`src/rtl/pipeline_hazard_unit_pkg.sv`:
```
// rtl/pipeline_hazard_unit_pkg.sv - shared types for the hazard/forwarding controller
package cpu_types_pkg;

   // Tags carry register addresses zero-extended to this width.
   localparam int REG_AW_MAX = 8;

   typedef logic [REG_AW_MAX-1:0] regbits_t;

   // One in-flight result stage as seen from ID.
   typedef struct packed {
      logic     valid;
      regbits_t rd;
      logic     regwrite;
      logic     memread;
      logic     halt;
   } hz_tag_t;

   // Forward-select value meaning "read the register file".
   localparam int FWD_RF = 0;

endpackage

```
`src/rtl/pipeline_hazard_unit_if.sv`:
```
// rtl/pipeline_hazard_unit_if.sv - ID-side hazard bundle between datapath and controller
interface pipeline_hazard_unit_if #(
   parameter int NUM_STAGES = 3,
   parameter int NUM_SRC    = 2,
   parameter int REG_AW     = 5
);
   localparam int FW = $clog2(NUM_STAGES + 1);

   logic                      id_valid;
   logic [NUM_SRC*REG_AW-1:0] id_rs;
   logic [NUM_SRC-1:0]        id_rs_used;
   logic [REG_AW-1:0]         id_rd;
   logic                      id_regwrite;
   logic                      id_memread;
   logic                      id_halt;
   logic                      redirect;
   logic                      imem_wait;
   logic                      dmem_wait;
   logic                      pc_write;
   logic                      if_id_write;
   logic                      if_id_flush;
   logic                      id_ex_bubble;
   logic                      pipe_adv;
   logic [NUM_SRC*FW-1:0]     fwd_sel;
   logic                      stall;
   logic                      halted;

   modport master (
      output id_valid, id_rs, id_rs_used, id_rd, id_regwrite, id_memread, id_halt,
      output redirect, imem_wait, dmem_wait,
      input  pc_write, if_id_write, if_id_flush, id_ex_bubble, pipe_adv,
      input  fwd_sel, stall, halted
   );

   modport slave (
      input  id_valid, id_rs, id_rs_used, id_rd, id_regwrite, id_memread, id_halt,
      input  redirect, imem_wait, dmem_wait,
      output pc_write, if_id_write, if_id_flush, id_ex_bubble, pipe_adv,
      output fwd_sel, stall, halted
   );
endinterface

```
`src/rtl/hazard_src_match.sv`:
```
// rtl/hazard_src_match.sv - youngest-producer lookup for one source operand
module hazard_src_match
   import cpu_types_pkg::*;
#(
   parameter int NUM_STAGES = 3,
   parameter int LOAD_STAGE = 1,
   parameter int IW         = 2
) (
   input  hz_tag_t [NUM_STAGES-1:0] i_tags,
   input  regbits_t                 i_rs,
   input  logic                     i_used,
   output logic [IW-1:0]            o_idx,
   output logic                     o_match,
   output logic                     o_avail
);

   logic          w_match;
   logic          w_avail;
   logic [IW-1:0] w_idx;
   logic          w_unused_tags;

   // Scan oldest to youngest so the youngest matching entry is the last one written.
   always_comb begin
      w_match = 1'b0;
      w_avail = 1'b0;
      w_idx   = '0;
      for (int i = NUM_STAGES - 1; i >= 0; i--) begin
         if (i_used && i_tags[i].valid && i_tags[i].regwrite &&
             (i_tags[i].rd == i_rs) && (i_tags[i].rd != '0)) begin
            w_match = 1'b1;
            w_idx   = IW'(i);
            // A load result only exists from LOAD_STAGE onward.
            w_avail = !i_tags[i].memread || (i >= LOAD_STAGE);
         end
      end
   end

   assign w_unused_tags = ^i_tags;

   assign o_match = w_match;
   assign o_avail = w_avail;
   assign o_idx   = w_idx;

endmodule

```
`src/rtl/pipeline_hazard_unit.sv`:
```
// rtl/pipeline_hazard_unit.sv - stall/flush/forward controller beside ID (PIPE_FORWARD_EN enables forwarding)
module pipeline_hazard_unit
   import cpu_types_pkg::*;
#(
   parameter int NUM_STAGES = 3,
   parameter int NUM_SRC    = 2,
   parameter int REG_AW     = 5,
   parameter int LOAD_STAGE = 1
) (
   input logic                  CLK,
   input logic                  RST,
   pipeline_hazard_unit_if.slave hz
);

   localparam int FW = $clog2(NUM_STAGES + 1);
   localparam int IW = (NUM_STAGES > 1) ? $clog2(NUM_STAGES) : 1;

`ifdef PIPE_FORWARD_EN
   localparam bit FWD_ON = 1'b1;
`else
   // Without forwarding every producer hit blocks ID until the producer retires.
   localparam bit FWD_ON = 1'b0;
`endif

   hz_tag_t [NUM_STAGES-1:0]       r_tags;
   logic                           r_halted;

   hz_tag_t                        w_new_tag;
   logic [NUM_SRC-1:0]             w_match;
   logic [NUM_SRC-1:0]             w_avail;
   logic [NUM_SRC-1:0]             w_block;
   logic [NUM_SRC-1:0][IW-1:0]     w_idx;
   logic [NUM_SRC*FW-1:0]          w_fwd;
   logic                           w_hazard;
   logic                           w_pc_write;
   logic                           w_if_id_write;
   logic                           w_if_id_flush;
   logic                           w_id_ex_bubble;
   logic                           w_pipe_adv;
   logic                           w_stall;
   logic [NUM_SRC*FW-1:0]          w_fwd_sel;

   for (genvar s = 0; s < NUM_SRC; s++) begin : g_src
      hazard_src_match #(
         .NUM_STAGES (NUM_STAGES),
         .LOAD_STAGE (LOAD_STAGE),
         .IW         (IW)
      ) u_match (
         .i_tags  (r_tags),
         .i_rs    (regbits_t'(hz.id_rs[s*REG_AW +: REG_AW])),
         .i_used  (hz.id_rs_used[s]),
         .o_idx   (w_idx[s]),
         .o_match (w_match[s]),
         .o_avail (w_avail[s])
      );

      assign w_block[s] = w_match[s] && !(w_avail[s] && FWD_ON);
      assign w_fwd[s*FW +: FW] = (w_match[s] && w_avail[s] && FWD_ON) ?
                                 FW'(w_idx[s]) + FW'(1) : FW'(FWD_RF);
   end

   assign w_hazard = |w_block;

   // Prioritised enable generation: reset, halt, data wait, redirect, stall, fetch wait, normal.
   always_comb begin
      w_pc_write     = 1'b0;
      w_if_id_write  = 1'b0;
      w_if_id_flush  = 1'b0;
      w_id_ex_bubble = 1'b0;
      w_pipe_adv     = 1'b0;
      w_stall        = 1'b0;
      w_fwd_sel      = w_fwd;
      if (RST) begin
         w_if_id_flush  = 1'b1;
         w_id_ex_bubble = 1'b1;
         w_fwd_sel      = '0;
      end else if (r_halted) begin
         w_pc_write = 1'b0;
      end else if (hz.dmem_wait) begin
         w_pipe_adv = 1'b0;
      end else if (hz.redirect) begin
         w_pc_write     = 1'b1;
         w_if_id_write  = 1'b1;
         w_if_id_flush  = 1'b1;
         w_id_ex_bubble = 1'b1;
         w_pipe_adv     = 1'b1;
      end else if (w_hazard) begin
         w_id_ex_bubble = 1'b1;
         w_pipe_adv     = 1'b1;
         w_stall        = 1'b1;
      end else if (hz.imem_wait) begin
         w_if_id_write = 1'b1;
         w_if_id_flush = 1'b1;
         w_pipe_adv    = 1'b1;
      end else begin
         w_pc_write    = 1'b1;
         w_if_id_write = 1'b1;
         w_pipe_adv    = 1'b1;
      end
   end

   // Tag entering entry 0 from ID; bubbles enter as invalid.
   always_comb begin
      w_new_tag          = '0;
      w_new_tag.valid    = hz.id_valid && !w_id_ex_bubble;
      w_new_tag.rd       = regbits_t'(hz.id_rd);
      w_new_tag.regwrite = hz.id_regwrite;
      w_new_tag.memread  = hz.id_memread;
      w_new_tag.halt     = hz.id_halt;
   end

   // Shadow tag pipeline shifts with the datapath; halt latches as it retires.
   always_ff @(posedge CLK) begin
      if (RST) begin
         r_tags   <= '0;
         r_halted <= 1'b0;
      end else if (w_pipe_adv) begin
         r_tags[0] <= w_new_tag;
         for (int i = 1; i < NUM_STAGES; i++) begin
            r_tags[i] <= r_tags[i-1];
         end
         if (r_tags[NUM_STAGES-1].valid && r_tags[NUM_STAGES-1].halt) begin
            r_halted <= 1'b1;
         end
      end
   end

   assign hz.pc_write     = w_pc_write;
   assign hz.if_id_write  = w_if_id_write;
   assign hz.if_id_flush  = w_if_id_flush;
   assign hz.id_ex_bubble = w_id_ex_bubble;
   assign hz.pipe_adv     = w_pipe_adv;
   assign hz.fwd_sel      = w_fwd_sel;
   assign hz.stall        = w_stall;
   assign hz.halted       = r_halted && !RST;

endmodule

```
`src/flat_wrapper.sv`:
```
// flat-port wrapper written by rule: the top's interface ports become plain ports
module pipeline_hazard_unit_flat import cpu_types_pkg::*;
#(
   parameter int NUM_STAGES = 3,
   parameter int NUM_SRC    = 2,
   parameter int REG_AW     = 5,
   parameter int LOAD_STAGE = 1
)
  (CLK, RST, hz_id_valid, hz_id_rs, hz_id_rs_used, hz_id_rd, hz_id_regwrite, hz_id_memread, hz_id_halt, hz_redirect, hz_imem_wait, hz_dmem_wait, hz_pc_write, hz_if_id_write, hz_if_id_flush, hz_id_ex_bubble, hz_pipe_adv, hz_fwd_sel, hz_stall, hz_halted);
  pipeline_hazard_unit_if #(.NUM_STAGES(NUM_STAGES), .NUM_SRC(NUM_SRC), .REG_AW(REG_AW)) hz_i ();
  input logic CLK;
  input logic RST;
  input wire logic [$bits(hz_i.id_valid)-1:0] hz_id_valid;
  input wire logic [$bits(hz_i.id_rs)-1:0] hz_id_rs;
  input wire logic [$bits(hz_i.id_rs_used)-1:0] hz_id_rs_used;
  input wire logic [$bits(hz_i.id_rd)-1:0] hz_id_rd;
  input wire logic [$bits(hz_i.id_regwrite)-1:0] hz_id_regwrite;
  input wire logic [$bits(hz_i.id_memread)-1:0] hz_id_memread;
  input wire logic [$bits(hz_i.id_halt)-1:0] hz_id_halt;
  input wire logic [$bits(hz_i.redirect)-1:0] hz_redirect;
  input wire logic [$bits(hz_i.imem_wait)-1:0] hz_imem_wait;
  input wire logic [$bits(hz_i.dmem_wait)-1:0] hz_dmem_wait;
  output wire logic [$bits(hz_i.pc_write)-1:0] hz_pc_write;
  output wire logic [$bits(hz_i.if_id_write)-1:0] hz_if_id_write;
  output wire logic [$bits(hz_i.if_id_flush)-1:0] hz_if_id_flush;
  output wire logic [$bits(hz_i.id_ex_bubble)-1:0] hz_id_ex_bubble;
  output wire logic [$bits(hz_i.pipe_adv)-1:0] hz_pipe_adv;
  output wire logic [$bits(hz_i.fwd_sel)-1:0] hz_fwd_sel;
  output wire logic [$bits(hz_i.stall)-1:0] hz_stall;
  output wire logic [$bits(hz_i.halted)-1:0] hz_halted;
  assign hz_i.id_valid = hz_id_valid;
  assign hz_i.id_rs = hz_id_rs;
  assign hz_i.id_rs_used = hz_id_rs_used;
  assign hz_i.id_rd = hz_id_rd;
  assign hz_i.id_regwrite = hz_id_regwrite;
  assign hz_i.id_memread = hz_id_memread;
  assign hz_i.id_halt = hz_id_halt;
  assign hz_i.redirect = hz_redirect;
  assign hz_i.imem_wait = hz_imem_wait;
  assign hz_i.dmem_wait = hz_dmem_wait;
  assign hz_pc_write = hz_i.pc_write;
  assign hz_if_id_write = hz_i.if_id_write;
  assign hz_if_id_flush = hz_i.if_id_flush;
  assign hz_id_ex_bubble = hz_i.id_ex_bubble;
  assign hz_pipe_adv = hz_i.pipe_adv;
  assign hz_fwd_sel = hz_i.fwd_sel;
  assign hz_stall = hz_i.stall;
  assign hz_halted = hz_i.halted;
  pipeline_hazard_unit #(.NUM_STAGES(NUM_STAGES), .NUM_SRC(NUM_SRC), .REG_AW(REG_AW), .LOAD_STAGE(LOAD_STAGE)) u_core (.CLK(CLK), .RST(RST), .hz(hz_i));
endmodule
```
`config.mk`:
```
export PLATFORM = asap7
export DESIGN_NAME = pipeline_hazard_unit_flat
export DESIGN_NICKNAME = d
export VERILOG_FILES = /design/src/rtl/pipeline_hazard_unit_pkg.sv /design/src/rtl/pipeline_hazard_unit_if.sv /design/src/rtl/hazard_src_match.sv /design/src/rtl/pipeline_hazard_unit.sv /design/src/flat_wrapper.sv
export SDC_FILE = /design/constraint.sdc
export NUM_CORES = 1
export LEC_CHECK = 0
export ABC_AREA = 1
export BUFFER_PORTS_ARGS = -buffer_cell BUFx4_ASAP7_75t_R
export CAP_MARGIN = 20
export CORE_ASPECT_RATIO = 1.4
export CORE_MARGIN = 1
export CORE_UTILIZATION = 51
export CORNER = TC
export CTS_CLUSTER_SIZE = 8
export DETAILED_ROUTE_END_ITERATION = 10
export PLACE_DENSITY = 0.78
export SLEW_MARGIN = 20
export SYNTH_ARGS = -nofsm -noshare
export SYNTH_HDL_FRONTEND = slang
export SYNTH_SLANG_ARGS = --single-unit
```
`constraint.sdc`:
```
# times in ps, capacitances in fF
create_clock -name CLK -period 250 [get_ports CLK]
set_clock_uncertainty 20 [all_clocks]
set_input_delay 25 -clock CLK [delete_from_list [all_inputs] [get_ports CLK]]
set_output_delay 25 -clock CLK [all_outputs]
set_load 1 [all_outputs]
```
`asap7_excerpts/config.mk`:
```
# Some lines of asap7/config.mk
# A value set with ?= is a default, which the design's own settings replace.
export DONT_USE_CELLS          = *x1p*_ASAP7* *xp*_ASAP7*
export DONT_USE_CELLS          += SDF* ICG*
export PLACE_DENSITY ?= 0.60
export MIN_ROUTING_LAYER       ?= M2
export MIN_CLK_ROUTING_LAYER   ?= M4
export MAX_ROUTING_LAYER       ?= M7
```
`asap7_excerpts/tech.lef`:
```
# Some lines of asap7/lef/asap7_tech_1x_201209.lef
LAYER M1
  TYPE ROUTING ;
  DIRECTION VERTICAL ;
  PITCH 0.036 ;
  WIDTH 0.018 ;
END M1
LAYER M2
  TYPE ROUTING ;
  DIRECTION HORIZONTAL ;
  WIDTH 0.018 ;
  PITCH 0.045 0.036 ;
END M2
LAYER M3
  TYPE ROUTING ;
  DIRECTION VERTICAL ;
  PITCH 0.036 ;
  WIDTH 0.018 ;
END M3
LAYER M4
  TYPE ROUTING ;
  DIRECTION HORIZONTAL ;
  PITCH 0.048 ;
  WIDTH 0.024 ;
END M4
LAYER M5
  TYPE ROUTING ;
  DIRECTION VERTICAL ;
  PITCH 0.048 ;
  WIDTH 0.024 ;
END M5
LAYER M6
  TYPE ROUTING ;
  DIRECTION HORIZONTAL ;
  PITCH 0.064 ;
  WIDTH 0.032 ;
END M6
LAYER M7
  TYPE ROUTING ;
  DIRECTION VERTICAL ;
  PITCH 0.064 ;
  WIDTH 0.032 ;
  TYPE ROUTING ;
  DIRECTION VERTICAL ;
END M7
# Some lines of asap7/lef/asap7sc7p5t_28_R_1x_220121a.lef
SITE asap7sc7p5t
  CLASS CORE ;
  SIZE 0.054 BY 0.270 ;
END asap7sc7p5t
```
`asap7_excerpts/setRC.tcl`:
```
# Some lines of asap7/setRC.tcl
# Resistance in kohm and capacitance in fF, per um of wire. Final timing uses extracted values instead.
set_layer_rc -layer M2 -resistance 4.62311E-02 -capacitance 1.84542E-01
set_layer_rc -layer M3 -resistance 3.63251E-02 -capacitance 1.53955E-01
set_layer_rc -layer M4 -resistance 2.03083E-02 -capacitance 1.89434E-01
set_layer_rc -layer M5 -resistance 1.93005E-02 -capacitance 1.71593E-01
set_layer_rc -layer M6 -resistance 1.18619E-02 -capacitance 1.76146E-01
set_layer_rc -layer M7 -resistance 1.25311E-02 -capacitance 1.47030E-01
set_wire_rc -signal -resistance 3.23151E-02 -capacitance 1.73323E-01
set_wire_rc -clock -resistance 5.13971E-02 -capacitance 1.44549E-01
```
`asap7_excerpts/cells.lib`:
```
/* Parts of the Liberty data used for synthesis and timing (excerpt, values as in the source). It
   holds, for a selection of cell families, the type with the most total area after synthesis (run
   1). Some cells of the worst setup path after layout (run 1) are included. Delay tables are given
   for some arcs of that path, cut to the rows and columns near its slews and loads. Where several
   tables fit an arc's edges, the slowest sets its delay; tables that set no delay on this path are
   left out. The other tables are samples, cut to their first index points. All files have the units
   and conditions of the first. Everything else is left out. */
/* asap7/lib/NLDM/asap7sc7p5t_AO_RVT_TT_nldm_211120.lib.gz */
library (asap7sc7p5t_AO_RVT_TT_nldm_211120) {
  delay_model : table_lookup;
  capacitive_load_unit (1,ff);
  leakage_power_unit : "1pW";
  time_unit : "1ps";
  voltage_unit : "1V";
  input_threshold_pct_fall : 50;
  input_threshold_pct_rise : 50;
  nom_temperature : 25;
  nom_voltage : 0.7;
  output_threshold_pct_fall : 50;
  output_threshold_pct_rise : 50;
  slew_lower_threshold_pct_fall : 10;
  slew_lower_threshold_pct_rise : 10;
  slew_upper_threshold_pct_fall : 90;
  slew_upper_threshold_pct_rise : 90;
  operating_conditions (PVT_0P7V_25C) {
    process : 1;
    temperature : 25;
    voltage : 0.7;
  }
  lu_table_template (delay_template_7x7_x1) {
    variable_1 : input_net_transition;
    variable_2 : total_output_net_capacitance;
  }
  cell (AOI21x1_ASAP7_75t_R) {
    area : 0.11664;
    leakage_power () {
      value : 126.959;
    }
    pin (Y) {
      direction : output;
      function : "(!A1 * !B) + (!A2 * !B)";
      timing () {
        related_pin : "B";
        timing_sense : negative_unate;
        timing_type : combinational;
        when : "(A1 * !A2)";
        cell_fall (delay_template_7x7_x1) {
          index_1 ("10, 20");
          index_2 ("1.44, 2.88");
          values ( \
            "10.2108, 13.9394", \
            "13.32, 17.3159" \
          );
        }
      }
    }
    pin (A1) {
      direction : input;
      capacitance : 1.11252;
    }
    pin (A2) {
      direction : input;
      capacitance : 0.963289;
    }
    pin (B) {
      direction : input;
      capacitance : 1.13437;
    }
  }
}
/* asap7/lib/NLDM/asap7sc7p5t_INVBUF_RVT_TT_nldm_220122.lib.gz */
library (asap7sc7p5t_INVBUF_RVT_TT_nldm_211120) {
  lu_table_template (delay_template_7x7_x1) {
    variable_1 : input_net_transition;
    variable_2 : total_output_net_capacitance;
  }
  cell (BUFx6f_ASAP7_75t_R) {
    area : 0.1458;
    pin (Y) {
      direction : output;
      function : "A";
      timing () {
        related_pin : "A";
        timing_sense : positive_unate;
        timing_type : combinational;
        cell_fall (delay_template_7x7_x1) {
          index_1 ("5, 10");
          index_2 ("2.88, 5.76");
          values ( \
            "15.8558, 18.1043", \
            "17.6858, 19.9362" \
          );
        }
      }
    }
    pin (A) {
      direction : input;
      capacitance : 1.20287;
    }
  }
}
/* asap7/lib/NLDM/asap7sc7p5t_SEQ_RVT_TT_nldm_220123.lib */
library (asap7sc7p5t_SEQ_RVT_TT_nldm_220123) {
  lu_table_template (delay_template_7x7) {
    variable_1 : input_net_transition;
    variable_2 : total_output_net_capacitance;
  }
  power_lut_template (passive_power_template_7x1) {
    variable_1 : input_transition_time;
  }
  cell (DFFHQNx1_ASAP7_75t_R) {
    area : 0.2916;
    leakage_power () {
      value : 229.737;
    }
    pin (QN) {
      direction : output;
      function : "IQN";
      timing () {
        related_pin : "CLK";
        timing_sense : non_unate;
        timing_type : rising_edge;
        cell_rise (delay_template_7x7) {
          index_1 ("40, 80");
          index_2 ("2.88, 5.76, 11.52");
          values ( \
            "70.0953, 83.3979, 107.046", \
            "77.5282, 90.8352, 114.478" \
          );
        }
      }
    }
    pin (CLK) {
      direction : input;
      capacitance : 0.474736;
      internal_power () {
        when : "(!D * !QN)";
        fall_power (passive_power_template_7x1) {
          index_1 ("5, 10, 20");
          values ( \
            "0.573837, 0.570405, 0.564506" \
          );
        }
      }
    }
    pin (D) {
      direction : input;
      capacitance : 0.558822;
    }
    ff (IQN,IQNN) {
      clocked_on : "CLK";
      next_state : "!D";
    }
  }
}
/* asap7/lib/NLDM/asap7sc7p5t_SIMPLE_RVT_TT_nldm_211120.lib.gz */
library (asap7sc7p5t_SIMPLE_RVT_TT_nldm_211120) {
  lu_table_template (delay_template_7x7_x1) {
    variable_1 : input_net_transition;
    variable_2 : total_output_net_capacitance;
  }
  cell (AND2x4_ASAP7_75t_R) {
    area : 0.1458;
    pin (Y) {
      direction : output;
      function : "(A * B)";
      timing () {
        related_pin : "B";
        timing_sense : positive_unate;
        timing_type : combinational;
        cell_fall (delay_template_7x7_x1) {
          index_1 ("20, 40");
          index_2 ("2.88, 5.76");
          values ( \
            "23.5853, 26.6441", \
            "29.9107, 33.0329" \
          );
        }
      }
    }
    pin (A) {
      direction : input;
      capacitance : 1.02282;
    }
    pin (B) {
      direction : input;
      capacitance : 0.986417;
    }
  }
  cell (AND3x1_ASAP7_75t_R) {
    area : 0.08748;
    pin (Y) {
      direction : output;
      function : "(A * B * C)";
      timing () {
        related_pin : "A";
        timing_sense : positive_unate;
        timing_type : combinational;
        cell_rise (delay_template_7x7_x1) {
          index_1 ("10, 20");
          index_2 ("1.44, 2.88");
          values ( \
            "27.0287, 33.423", \
            "29.7847, 36.242" \
          );
        }
      }
    }
    pin (A) {
      direction : input;
      capacitance : 0.589755;
    }
    pin (B) {
      direction : input;
      capacitance : 0.553015;
    }
    pin (C) {
      direction : input;
      capacitance : 0.55229;
    }
  }
  cell (NOR2x2_ASAP7_75t_R) {
    area : 0.1458;
    pin (Y) {
      direction : output;
      function : "(!A * !B)";
      timing () {
        related_pin : "A";
        timing_sense : negative_unate;
        timing_type : combinational;
        cell_fall (delay_template_7x7_x1) {
          index_1 ("10, 20, 40");
          index_2 ("1.44, 2.88, 5.76");
          values ( \
            "10.4477, 12.9059, 17.7242", \
            "13.5865, 16.426, 21.2654", \
            "18.053, 21.9103, 27.9938" \
          );
        }
      }
    }
    pin (A) {
      direction : input;
      capacitance : 1.93079;
    }
    pin (B) {
      direction : input;
      capacitance : 2.05083;
    }
  }
  cell (NOR3x2_ASAP7_75t_R) {
    area : 0.2916;
    pin (Y) {
      direction : output;
      function : "(!A * !B * !C)";
      timing () {
        related_pin : "A";
        timing_sense : negative_unate;
        timing_type : combinational;
        cell_rise (delay_template_7x7_x1) {
          index_1 ("10, 20, 40, 80");
          index_2 ("2.88, 5.76, 11.52");
          values ( \
            "13.7365, 19.7072, 31.107", \
            "16.7221, 22.5964, 34.2082", \
            "20.843, 28.2476, 40.1291", \
            "26.3064, 35.9364, 51.3083" \
          );
        }
      }
    }
    pin (A) {
      direction : input;
      capacitance : 2.66285;
    }
    pin (B) {
      direction : input;
      capacitance : 2.60414;
    }
    pin (C) {
      direction : input;
      capacitance : 2.40228;
    }
  }
  cell (XNOR2x2_ASAP7_75t_R) {
    area : 0.16038;
    leakage_power () {
      value : 236.537;
    }
    pin (Y) {
      direction : output;
      function : "(A * B) + (!A * !B)";
    }
    pin (A) {
      direction : input;
      capacitance : 0.972655;
    }
    pin (B) {
      direction : input;
      capacitance : 0.940348;
    }
  }
}
```
======== Use of the excerpt's cells after synthesis (run 1) ========
cells by type
  cell type                      count  area of all instances (sq um)
  DFFHQNx1                       25     7.290
  XNOR2x2                        28     4.491
  AOI21x1                        23     2.683
  NOR2x2                         5      0.729
  AND3x1                         4      0.350
  NOR3x2                         1      0.292
  AND2x4                         1      0.146
  BUFx6f                         1      0.146
  types not in the excerpt (14)  98     8.850
  all cells                      186    24.976

======== Cell delays on the worst setup path of the routed design (run 1) ========
Loads are pin plus wire capacitance. Wire resistance can move a delay away from a plain table lookup.
launch
  kind .................................... register to output
  launch clock arrival .................... 49.2 ps
arcs
  cell type  arc        edges         wire delay to the input (ps)  input transition (ps)  load (fF)  arc delay (ps)  output arrival (ps)
  DFFHQNx1   CLK -> QN  rise -> rise  0.0                           40.6                   3.39       72.5            121.7
  BUFx3      A -> Y     rise -> rise  0.2                           42.0                   1.59       26.2            148.1
  AND3x1     C -> Y     rise -> rise  0.1                           10.3                   0.69       24.2            172.4
  AND3x1     A -> Y     rise -> rise  0.1                           13.0                   1.45       27.8            200.2
  AOI21x1    B -> Y     rise -> fall  0.2                           19.0                   2.73       16.5            216.9
  NOR3x2     A -> Y     fall -> rise  0.2                           24.6                   3.95       19.7            236.8
  NOR2x2     A -> Y     rise -> fall  0.8                           28.2                   4.86       22.2            259.8
  AND2x4     B -> Y     fall -> fall  0.5                           25.7                   1.76       24.1            284.4
  BUFx6f     A -> Y     fall -> fall  0.3                           8.1                    1.16       15.6            300.3
end of the path
  arrival ................................. 300.4 ps
  data required time ...................... 205.0 ps
  slack ................................... -95.4 ps

==> flow_metrics.py, run 1 <==
metrics = {
    "worst_setup_path": {
        "reg2reg_slack_ps": -13,
        "critPathBufInv": 2,
        "worstReg2RegStart": "u_core.r_tags[5]",
        "startpoint_type": "register",
        "slowest_delay_ps": 72,
        "critical_path.endpoint_type": "primary output",
        "r2r_end": "u_core.r_tags[11]",
        "cp_top_family": "simple AND/OR/NAND/NOR gates",
        "crit_chain": "BUFx3 > AND3x1 > AND3x1 > AOI21x1 > NOR3x2 > NOR2x2 > AND2x4 > BUFx6f",
        "rr_worst_depth": 8,
        "crit_type": "register to primary output",
        "cp.arrival_ps": 300,
        "cp.required_ps": 205,
        "cpMaxStageDelayCell": "DFFHQNx1",
        "worst_path_most_repeated_cell": "AND3x1",
        "cp_max_fo": 4,
    },
    "timing": {
        "max_freq_ghz": 2.89,
        "hold_viol": 0,
        "fin_tns_setup_ps": -479,
        "setup_viol": 6,
        "fin_crit_ps": 345,
        "post-route-worst-setup-slack_ps": -95.4,
        "rsz0062_at_grt": "yes",
        "slew_headroom_pct": 80.1,
        "maxSlewViolCount": 0,
        "finalCritPeriodShare_pct": 138,
        "tightestPinTransition_ps": 63.8,
    },
    "logic_synthesis": {
        "syn-cell-area_um2": 25.0,
        "synthAdderAreaFrac_pct": 0,
        "yosys.area_share.simple_pct": 22.3,
        "synth-seq-cells": 25,
        "ys_seq_area_share_pct": 29.2,
        "synth_xor_area_share_pct": 18.7,
        "synthCells": 186,
        "avgSynthCellArea_um2": 0.134,
        "synth_comb_area_leader": "compound AO/OA/AOI/OAI gates",
        "yosys_warnings": 1,
        "ys_types": 22,
        "synth_compound_area_share_pct": 23.4,
    },
    "floorplanning": {
        "ios": 37,
        "die_x_um": 7.91,
        "coreArea_um2": 47.7,
        "die-area_um2": 81.4,
        "rows": 30,
        "initial_utilization_pct": 52.4,
        "die_h_um": 10.3,
    },
    "routing": {
        "wl_per_cell_um": 1.49,
        "wl_m3_um": 273,
        "vias": 1833,
        "antenna_left": 0,
        "finalWirelength_um": 486,
        "drt-initial-drc-count": 47,
        "wl_m2_um": 166,
        "drc": 0,
        "wl_m4_um": 32,
        "firstDrtPassIters": 3,
        "viasPerCell": 5.62,
    },
    "run": {
        "maxCapViolCount": 0,
    },
    "placed_design": {
        "dp_hpwl_um": 381,
        "portBuffers": 31,
        "gp_congestion": 0.528,
        "place_area_um2": 31.7,
        "dp_cells": 297,
        "dpl_worst_slack_ps": -44.5,
    },
    "clock_network": {
        "clk_path_buf_depth": 2,
        "insertion_delay_ps": 52,
        "cts_tree": "done",
        "cts_sinks": 25,
        "clkTransAtPathRegs_ps": 41,
        "clockRootBuffer": "BUFx2",
        "cts_max_level": 1,
        "cts_buffers": 3,
    },
    "global_routing": {
        "first_global_vias": 1848,
        "grt.busiest_layer": "M3",
        "grt_max_degree": 22,
        "grt_pass1_wl_um": 803,
        "grt_use_m4_pct": 2.23,
        "grt_usage_pct": 7.79,
        "gr-usage-m3_pct": 17.9,
        "m2_usage_pct": 15.0,
        "grt-ovfl-total": 0,
    },
    "layout": {
        "area_delta_synth_final_pct": 37.2,
        "diodes": 0,
        "fill_cells": 232,
        "fin_nets": 293,
        "drive_gt1_share_pct": 52.6,
        "finish.instance_area_um2": 34.3,
        "final_cell_count_no_fill": 326,
    },
    "status": {
        "violations": "negative setup slack",
        "status": "finished with violations",
    },
    "pwr": {
        "power_uw": 308,
        "seqPwrFrac_pct": 43.4,
        "p_comb_share_pct": 35.5,
        "p_sw_share_pct": 28.9,
        "power.share.clock_pct": 21.1,
        "p_int_uw": 219,
        "net-switching-power_uw": 89.0,
        "powerDensity_nw_per_um2": 9000,
        "power.leakage_nw": 29.6,
        "peakVddDrop_mv": 4.79,
    },
    "worst_hold_path": {
        "min_from": "hz_id_valid",
        "worstHoldPathCells": 4,
        "whs_endpoint": "u_core.r_tags[11]",
        "worstHoldPathType": "input port to register",
    },
}
-- synth_stat cells (all sizes together) --
| cell type | instances | area, um^2 |
|---|---|---|
| DFFHQN | 25 | 7.29 |
| AND3 | 4 | 0.350 |
| OA21 | 13 | 1.33 |
| TIELO | 1 | 0.0437 |
| NOR3 | 2 | 0.452 |
| AND2 | 1 | 0.146 |
| AO32 | 1 | 0.117 |
| OAI21 | 2 | 0.233 |
| AND5 | 2 | 0.233 |
| BUF | 13 | 1.04 |
| NAND2 | 8 | 0.700 |
| NAND3 | 7 | 1.12 |
| AO21 | 17 | 1.49 |
| XNOR2 | 29 | 4.67 |
| NOR2 | 26 | 2.57 |
| AOI21 | 23 | 2.68 |
| INV | 12 | 0.525 |
-- metal layers --
| metal | share of wire [%] | vias up |
|---|---|---|
| M6 | 0 | 0 |
| M1 | - | 761 |
| M2 | 34 | 984 |
| M4 | 6.6 | 13 |
| M3 | 56 | 75 |
| M7 | 0 | - |
| M5 | 2.7 | 0 |
-- worst register-to-register path: cells and delay by family, from the launching register on --
kind	cells	stage delay (ps)
AO/OA/AOI/OAI	2	28
buffers and inverters	2	49
flip-flops	1	72
AND/OR/NAND/NOR	4	82
-- area by class of cell --
| class | count | area [um^2] | share of cell area (%) |
|---|---|---|---|
| Timing Repair Buffer | 86 | 7.90 | 23.1 |
| Tie cell | 4 | 0.175 | 0.510 |
| Multi-Input combinational cell | 135 | 16.2 | 47.3 |
| Clock buffer | 4 | 0.423 | 1.23 |
| Tap cell | 60 | 1.75 | 5.10 |
| Sequential cell | 25 | 7.30 | 21.3 |
| Inverter | 12 | 0.525 | 1.53 |
-- cell usage in the layout (no fill, tap or decap), types with 12 or more instances in the layout --
| cell type | n |
|---|---|
| AO21x1 | 17 |
| BUFx3 | 38 |
| XNOR2x2 | 28 |
| INVx1 | 12 |
| DFFHQNx1 | 24 |
| BUFx2 | 19 |
| AOI21x1 | 23 |
| BUFx4 | 26 |
| OA21x2 | 13 |
| NOR2x1 | 21 |
-- power groups by stage --
| stage | sequential, mW | combinational [mW] | clock [mW] |
|---|---|---|---|
| CTS | 0.134 | 0.108 | 0.0649 |
| global placement | 0.139 | 0.0993 | 0 |
| detailed placement | 0.140 | 0.0999 | 0 |
| finish | 0.134 | 0.110 | 0.0651 |
| global route | 0.134 | 0.114 | 0.0679 |
| floorplan | 0.141 | 0.0675 | 0 |
-- sequential cells by signal, summed over array words and instances (netlist names) --
name and flops:
u_core.r_tags 24, u_core.r_halted 1
-- per-stage QoR --
stage	hold slack [ps]	utilization (%)
2_1_floorplan	14.2	-
3_3_place_gp	39.8	66.4
3_5_place_dp	39.9	66.4
4_1_cts	2.30	71.1
5_1_grt	2.38	71.9
6_report	1.87	71.9
-- kinds of logic after synthesis --
family                    Yosys count
DFF                                25
xor gates and xnor gates           29
AOI/OAI and AO/OA                  56
other                               1
buffers and inverters              25
and+or+nand+nor                    50
-- how the worst max path moves through the flow --
| stage | startpoint | depth (start not counted) | to |
|---|---|---|---|
| global route | u_core.r_tags[27] | 8 | hz_id_ex_bubble |
| detailed placement | u_core.r_tags[4] | 8 | hz_stall |
| finish | u_core.r_tags[5] | 8 | hz_stall |
| global placement | u_core.r_tags[7] | 8 | hz_stall |
| floorplan | u_core.r_tags[17] | 7 | hz_stall |
| CTS | u_core.r_tags[5] | 8 | hz_stall |
-- repair_timing --
action / in CTS / in global routing
pin swaps: 19 / 10
resized for setup: 7 / 2
setup endpoints to repair: 5 / 7
setup buffers: 6 / 3
hold buffers: 16 / 0
hold endpoints to repair: 8 / 0
(Power assumes the default switching activity.)
==> run 2, diff against run 1 <==
--- a/config.mk
+++ b/config.mk
@@ -10,12 +10,14 @@
 export CAP_MARGIN = 20
 export CORE_ASPECT_RATIO = 1.4
 export CORE_MARGIN = 1
-export CORE_UTILIZATION = 51
+export CORE_UTILIZATION = 54
 export CORNER = TC
 export CTS_CLUSTER_SIZE = 8
 export DETAILED_ROUTE_END_ITERATION = 10
-export PLACE_DENSITY = 0.78
+export PLACE_DENSITY = 0.79
 export SLEW_MARGIN = 20
 export SYNTH_ARGS = -nofsm -noshare
 export SYNTH_HDL_FRONTEND = slang
+export SYNTH_HIERARCHICAL = 1
+export SYNTH_MINIMUM_KEEP_SIZE = 0
 export SYNTH_SLANG_ARGS = --single-unit
==> run 2 against run 1 <==
The run still ends with negative setup slack unresolved. Sequential share of layout area is 6.0 points lower. Count of clock-buffer cells in the layout stayed put. Global-route usage is 0.45 points higher. Cell area is 39% higher. Combinational power is 55% higher. Area after synthesis is 41% higher. Setup slack worse by 35 ps. Critical path depth is 4 higher. Maximum frequency is 9.3% lower. Non-clock buffer count is 2 higher. Power is 15% higher. First-iteration DRC count is 74% lower. Critical endpoint is now hz_pc_write. Highest routed layer unchanged.
==> flow_metrics.py, run 2 <==
metrics = {
    "timing": {
        "slew_headroom_pct": 80.5,
        "max_freq_ghz": 2.63,
        "fin_tns_setup_ps": -698,
        "post-route-worst-setup-slack_ps": -131,
        "hold_viol": 0,
        "tightestPinTransition_ps": 62.5,
        "maxSlewViolCount": 0,
        "fin_crit_ps": 381,
        "rsz0062_at_grt": "yes",
        "hold_ws_ps": 2.87,
        "setup_viol": 7,
        "finalCritPeriodShare_pct": 152,
    },
    "placed_design": {
        "dp_hpwl_um": 530,
        "dpl_worst_slack_ps": -76.2,
        "portBuffers": 31,
        "place_area_um2": 44.6,
        "gp_congestion": 0.554,
    },
    "worst_setup_path": {
        "cp.arrival_ps": 336,
        "crit_type": "register to primary output",
        "rr_worst_depth": 13,
        "slowest_delay_ps": 66,
        "r2r_end": "u_core/r_tags[11]",
        "critical_path.endpoint_type": "primary output",
        "startpoint_type": "register",
        "cp_max_fo": 4,
        "cp.required_ps": 205,
        "cpMaxStageDelayCell": "DFFHQNx1",
        "reg2reg_slack_ps": -64,
        "crit_chain": "INVx2 > BUFx3 > NOR2x1 > NAND2x1 > OAI21x1 > NOR3x2 > NOR2x2 > NAND2x2 > OA21x2 > BUFx6f > AOI211x1 > BUFx4f",
        "worstReg2RegStart": "u_core/r_tags[3]",
    },
    "worst_hold_path": {
        "worstHoldPathCells": 3,
        "min_from": "RST",
        "whs_endpoint": "u_core/r_tags[11]",
        "worstHoldPathType": "input port to register",
    },
    "clock_network": {
        "cts_buffers": 3,
        "clk_path_buf_depth": 2,
        "cts_max_level": 1,
        "clkTransAtPathRegs_ps": 42,
        "clockRootBuffer": "BUFx2",
        "cts_tree": "done",
        "cts_sinks": 25,
        "insertion_delay_ps": 50,
    },
    "status": {
        "violations": "negative setup slack",
        "status": "finished with violations",
    },
    "floorplanning": {
        "ios": 37,
        "die-area_um2": 102,
        "initial_utilization_pct": 55.2,
        "rows": 35,
        "die_h_um": 11.5,
        "die_x_um": 8.82,
        "coreArea_um2": 63.8,
    },
    "routing": {
        "firstDrtPassIters": 3,
        "wl_m4_um": 32,
        "wl_m2_um": 226,
        "drt-initial-drc-count": 12,
        "vias": 2538,
        "drc": 0,
        "viasPerCell": 5.08,
        "antenna_left": 0,
        "finalWirelength_um": 642,
        "wl_per_cell_um": 1.28,
        "wl_m3_um": 356,
    },
    "pwr": {
        "power.leakage_nw": 39.2,
        "p_sw_share_pct": 36.1,
        "p_int_uw": 227,
        "powerDensity_nw_per_um2": 7490,
        "power.share.clock_pct": 14.4,
        "seqPwrFrac_pct": 37.8,
        "p_comb_share_pct": 47.8,
        "power_uw": 356,
        "peakVddDrop_mv": 2.30,
        "net-switching-power_uw": 129,
    },
    "layout": {
        "drive_gt1_share_pct": 39.1,
        "final_cell_mix": "62 x TIELOx1, 46 x INVx1, 37 x BUFx3, 30 x NOR2x1",
        "top_regs": "u_core/r_tags (24), u_core/r_halted (1)",
        "fin_nets": 457,
        "finish.instance_area_um2": 47.5,
        "largest_reg_flops": 24,
        "diodes": 0,
        "layout_commonest_cell": "TIELOx1",
        "area_delta_synth_final_pct": 35.1,
        "top_register": "u_core/r_tags",
    },
    "logic_synthesis": {
        "synthCells": 289,
        "syn-cell-area_um2": 35.2,
        "avgSynthCellArea_um2": 0.122,
        "yosys_warnings": 35,
    },
    "global_routing": {
        "grt-ovfl-total": 0,
        "grt_max_degree": 29,
        "first_global_vias": 2599,
        "grt_usage_pct": 8.24,
        "grt_pass1_wl_um": 1100,
    },
    "run": {
        "maxCapViolCount": 0,
    },
}
[run 2: layout make-up]
cell class,instances,area (um^2)
Inverter,60,2.86
Tap cell,70,2.04
Clock buffer,4,0.292
Sequential cell,25,7.29
Multi-Input combinational cell,191,24.2
Timing Repair Buffer,88,8.14
Tie cell,62,2.71
Fill cell,355,16.3
[run 2: repair_timing]
action                                  4_1_cts  5_1_grt
resized for setup                            11        4
endpoints found under the hold margin         9        0
pin swaps                                    14       19
hold buffers                                 18        0
setup buffers                                 3        6
endpoints found under the setup margin        7        7
[run 2: layer usage]
| layer | vias to the layer above | share of wire (%) | track usage (%) |
|---|---|---|---|
| M5 | 0 | 4.2 | 3.04 |
| M1 | 1109 | - | - |
| M3 | 102 | 55 | 18.8 |
| M7 | - | 0 | 0 |
| M4 | 25 | 5.0 | 1.18 |
| M2 | 1302 | 35 | 16.5 |
| M6 | 0 | 0 | 0 |
[run 2: how the worst max path moves through the flow]
stage | end | slack (ps) | start | depth (start not counted)
after global placement | hz_pc_write | -75 | u_core/r_tags[4] | 10
after floorplan | hz_if_id_flush | -44 | u_core/r_tags[5] | 10
after global routing | hz_pc_write | -146 | u_core/r_tags[18] | 11
after detailed placement | hz_pc_write | -76 | u_core/r_tags[15] | 10
final | hz_pc_write | -131 | u_core/r_tags[3] | 12
after CTS | hz_pc_write | -132 | u_core/r_tags[18] | 11
[run 2: worst max-delay path: cells and delay by family, from the launching register on]
family	cells	cell delay, ps
flops	1	66
simple gates	5	69
compound gates	3	66
buf+inv	4	82
[run 2: power groups by stage]
| stage | Clock (mW) | Combinational, mW | Sequential (mW) |
|---|---|---|---|
| 2_1_floorplan | 0 | 0.125 | 0.141 |
| 6_report | 0.0513 | 0.170 | 0.135 |
| 3_3_place_gp | 0 | 0.158 | 0.139 |
| 4_1_cts | 0.0508 | 0.167 | 0.134 |
| 3_5_place_dp | 0 | 0.160 | 0.140 |
| 5_1_grt | 0.0545 | 0.178 | 0.135 |
[run 2: stage by stage]
stage                     cells  utilization (%)
after CTS                   495             73.4
after global placement      470             69.9
final                       500             74.5
after detailed placement    470             69.9
after global routing        500             74.5
after floorplan             350                -
==> run 3, diff against run 2 <==
--- a/config.mk
+++ b/config.mk
@@ -5,16 +5,16 @@
 export SDC_FILE = /design/constraint.sdc
 export NUM_CORES = 1
 export LEC_CHECK = 0
-export ABC_AREA = 1
 export BUFFER_PORTS_ARGS = -buffer_cell BUFx4_ASAP7_75t_R
 export CAP_MARGIN = 20
 export CORE_ASPECT_RATIO = 1.4
 export CORE_MARGIN = 1
-export CORE_UTILIZATION = 54
+export CORE_UTILIZATION = 52
 export CORNER = TC
 export CTS_CLUSTER_SIZE = 8
 export DETAILED_ROUTE_END_ITERATION = 10
-export PLACE_DENSITY = 0.79
+export GPL_TIMING_DRIVEN = 0
+export PLACE_DENSITY = 0.78
 export SLEW_MARGIN = 20
 export SYNTH_ARGS = -nofsm -noshare
 export SYNTH_HDL_FRONTEND = slang
==> run 3 against run 2 <==
The run still ends with negative setup slack unresolved. Area after synthesis down 19%. Count of clock-buffer cells in the layout unchanged. Wire length down 9.8%. Power down 17%. Non-clock buffer count down 28. Critical path type unchanged. Largest cell class unchanged.
==> flow_metrics.py, run 3 <==
metrics = {
    "status": {
        "status": "finished with violations",
        "violations": "negative setup slack",
    },
    "worst_hold_path": {
        "worstHoldPathType": "input port to register",
        "whs_endpoint": "u_core/r_tags[7]",
        "worstHoldPathCells": 3,
        "min_from": "hz_id_rd[4]",
    },
    "run": {
        "maxCapViolCount": 0,
    },
    "worst_setup_path": {
        "worst_path_most_repeated_cell": "AO21x1",
        "cpMaxStageDelayCell": "DFFHQNx1",
        "slowest_delay_ps": 61,
        "rr_worst_depth": 7,
        "crit_chain": "INVx2 > OR4x1 > OR5x1 > AND4x2 > OR3x1 > NOR2x1 > AO21x1 > AO21x1 > BUFx4f",
        "critical_path.endpoint_type": "primary output",
        "cp.arrival_ps": 358,
        "crit_type": "register to primary output",
        "reg2reg_slack_ps": -60,
        "cp_max_fo": 5,
        "worstReg2RegStart": "u_core/r_tags[29]",
        "r2r_end": "u_core/r_tags[11]",
        "cp.required_ps": 205,
        "startpoint_type": "register",
    },
    "pwr": {
        "powerDensity_nw_per_um2": 7790,
        "p_int_uw": 213,
        "net-switching-power_uw": 82.1,
        "seqPwrFrac_pct": 43.5,
        "power.leakage_nw": 34.5,
        "peakVddDrop_mv": 2.07,
        "p_comb_share_pct": 39.5,
        "power.share.clock_pct": 17.0,
        "p_sw_share_pct": 27.8,
    },
    "clock_network": {
        "clockRootBuffer": "BUFx2",
        "cts_tree": "done",
        "insertion_delay_ps": 49,
        "cts_max_level": 1,
        "clk_path_buf_depth": 2,
        "cts_sinks": 25,
        "clkTransAtPathRegs_ps": 41,
        "cts_buffers": 3,
    },
    "routing": {
        "antenna_left": 0,
        "viasPerCell": 5.77,
        "finalWirelength_um": 579,
        "wl_m2_um": 190,
        "vias": 2232,
        "drc": 0,
        "wl_per_cell_um": 1.50,
        "drt-initial-drc-count": 17,
        "firstDrtPassIters": 2,
        "wl_m4_um": 47,
        "wl_m3_um": 327,
    },
    "layout": {
        "finish.instance_area_um2": 37.9,
        "top_register": "u_core/r_tags",
        "drive_gt1_share_pct": 49.8,
        "fin_nets": 350,
        "top_regs": "u_core/r_tags (24), u_core/r_halted (1)",
        "layout_commonest_cell": "TIELOx1",
        "diodes": 0,
        "largest_reg_flops": 24,
        "final_cell_mix": "58 x TIELOx1, 48 x XNOR2x2, 25 x BUFx4, 25 x OA211x2, 25 x DFFHQNx1",
        "area_delta_synth_final_pct": 33.5,
        "fill_cells": 316,
    },
    "timing": {
        "rsz0062_at_grt": "yes",
        "fin_crit_ps": 403,
        "setup_viol": 6,
        "hold_viol": 0,
        "post-route-worst-setup-slack_ps": -153,
        "finalCritPeriodShare_pct": 161,
        "tightestPinTransition_ps": 51.1,
        "maxSlewViolCount": 0,
        "max_freq_ghz": 2.48,
        "slew_headroom_pct": 84.0,
    },
    "placed_design": {
        "dpl_worst_slack_ps": -92.3,
        "portBuffers": 31,
        "gp_congestion": 0.543,
        "place_area_um2": 36.0,
        "dp_hpwl_um": 470,
    },
    "global_routing": {
        "grt_usage_pct": 8.47,
        "grt_pass1_wl_um": 939,
        "grt_max_degree": 14,
        "grt-ovfl-total": 0,
        "first_global_vias": 2081,
    },
    "logic_synthesis": {
        "yosys_warnings": 35,
        "avgSynthCellArea_um2": 0.131,
        "syn-cell-area_um2": 28.4,
        "synthCells": 217,
    },
    "floorplanning": {
        "rows": 32,
        "coreArea_um2": 53.7,
        "die_h_um": 10.7,
        "initial_utilization_pct": 52.9,
        "ios": 37,
        "die-area_um2": 88.5,
        "die_x_um": 8.24,
    },
}
==> run 3: cell types whose count changed in the layout (fill, tap and decap cells not counted), sizes merged, moves of 7 or more <==
cell,before,now
NOR2,36,2
XNOR2,14,48
INV,60,28
BUF,92,64
AOI21,26,0
OA211,0,25
XOR2,24,0
NAND2,22,2
AND4,4,19
OR3,0,13
AOI22,10,0
AO21,25,16
NAND3,7,0
==> run 3: layout make-up <==
type / instances / area [um^2] / share of cell area [%]
Clock buffer: 4 / 0.292 / 0.770
Buffer: 14 / 1.40 / 3.70
Tie cell: 58 / 2.54 / 6.70
Inverter: 28 / 1.43 / 3.77
Tap cell: 64 / 1.87 / 4.93
Multi-Input combinational cell: 148 / 18.1 / 47.7
Timing Repair Buffer: 46 / 4.99 / 13.2
Sequential cell: 25 / 7.29 / 19.3
==> run 3: routing by layer <==
| metal | part of all wire [%] | track usage (%) |
|---|---|---|
| M2 | 33 | 15.4 |
| M6 | 0 | 0 |
| M5 | 2.2 | 1.98 |
| M3 | 56 | 20.9 |
| M7 | 0 | 0 |
| M4 | 8.1 | 2.08 |
==> run 3: worst max path at each step <==
stage | end | cells after the start | from | slack, ps
after floorplan | hz_if_id_flush | 8 | u_core/r_tags[29] | -51
after global placement | hz_if_id_flush | 9 | u_core/r_tags[17] | -92
after detailed placement | hz_if_id_flush | 9 | u_core/r_tags[29] | -92
after CTS | hz_if_id_flush | 9 | u_core/r_tags[29] | -150
after global routing | hz_if_id_flush | 9 | u_core/r_tags[29] | -163
final | hz_if_id_flush | 9 | u_core/r_tags[31] | -153
==> run 3: metrics by stage <==
step / setup TNS [ps] / instances / power, mW / hold WS, ps / utilization (%)
finish: -751 / 387 / 0.295 / 4.84 / 70.6
global route: -809 / 387 / 0.304 / 2.36 / 70.6
CTS: -736 / 383 / 0.294 / 4.97 / 69.8
detailed placement: -471 / 369 / 0.243 / 47.8 / 67.1
global placement: -454 / 369 / 0.242 / 47.2 / 67.1
floorplan: -242 / 274 / 0.220 / 24.4 / -
==> run 3: worst max-delay path: cells and delay by family (launching register included) <==
family,cells,cell delay (ps)
simple gates,5,169
flops,1,61
compound gates,2,44
buf+inv,2,34
==> run 3: power by group through the flow <==
stage	Combinational (mW)	Sequential, mW	Clock (mW)
3_5_place_dp	0.110	0.134	0
6_report	0.117	0.128	0.0502
3_3_place_gp	0.109	0.133	0
2_1_floorplan	0.0865	0.133	0
5_1_grt	0.122	0.129	0.0539
4_1_cts	0.115	0.128	0.0507
==> run 3: what timing repair did <==
action                     CTS  global route
pin swaps                    9             7
setup buffers                7             5
hold endpoints to repair     2             0
hold buffers                 3             0
gates resized for setup     11             4
setup endpoints to repair    7             8
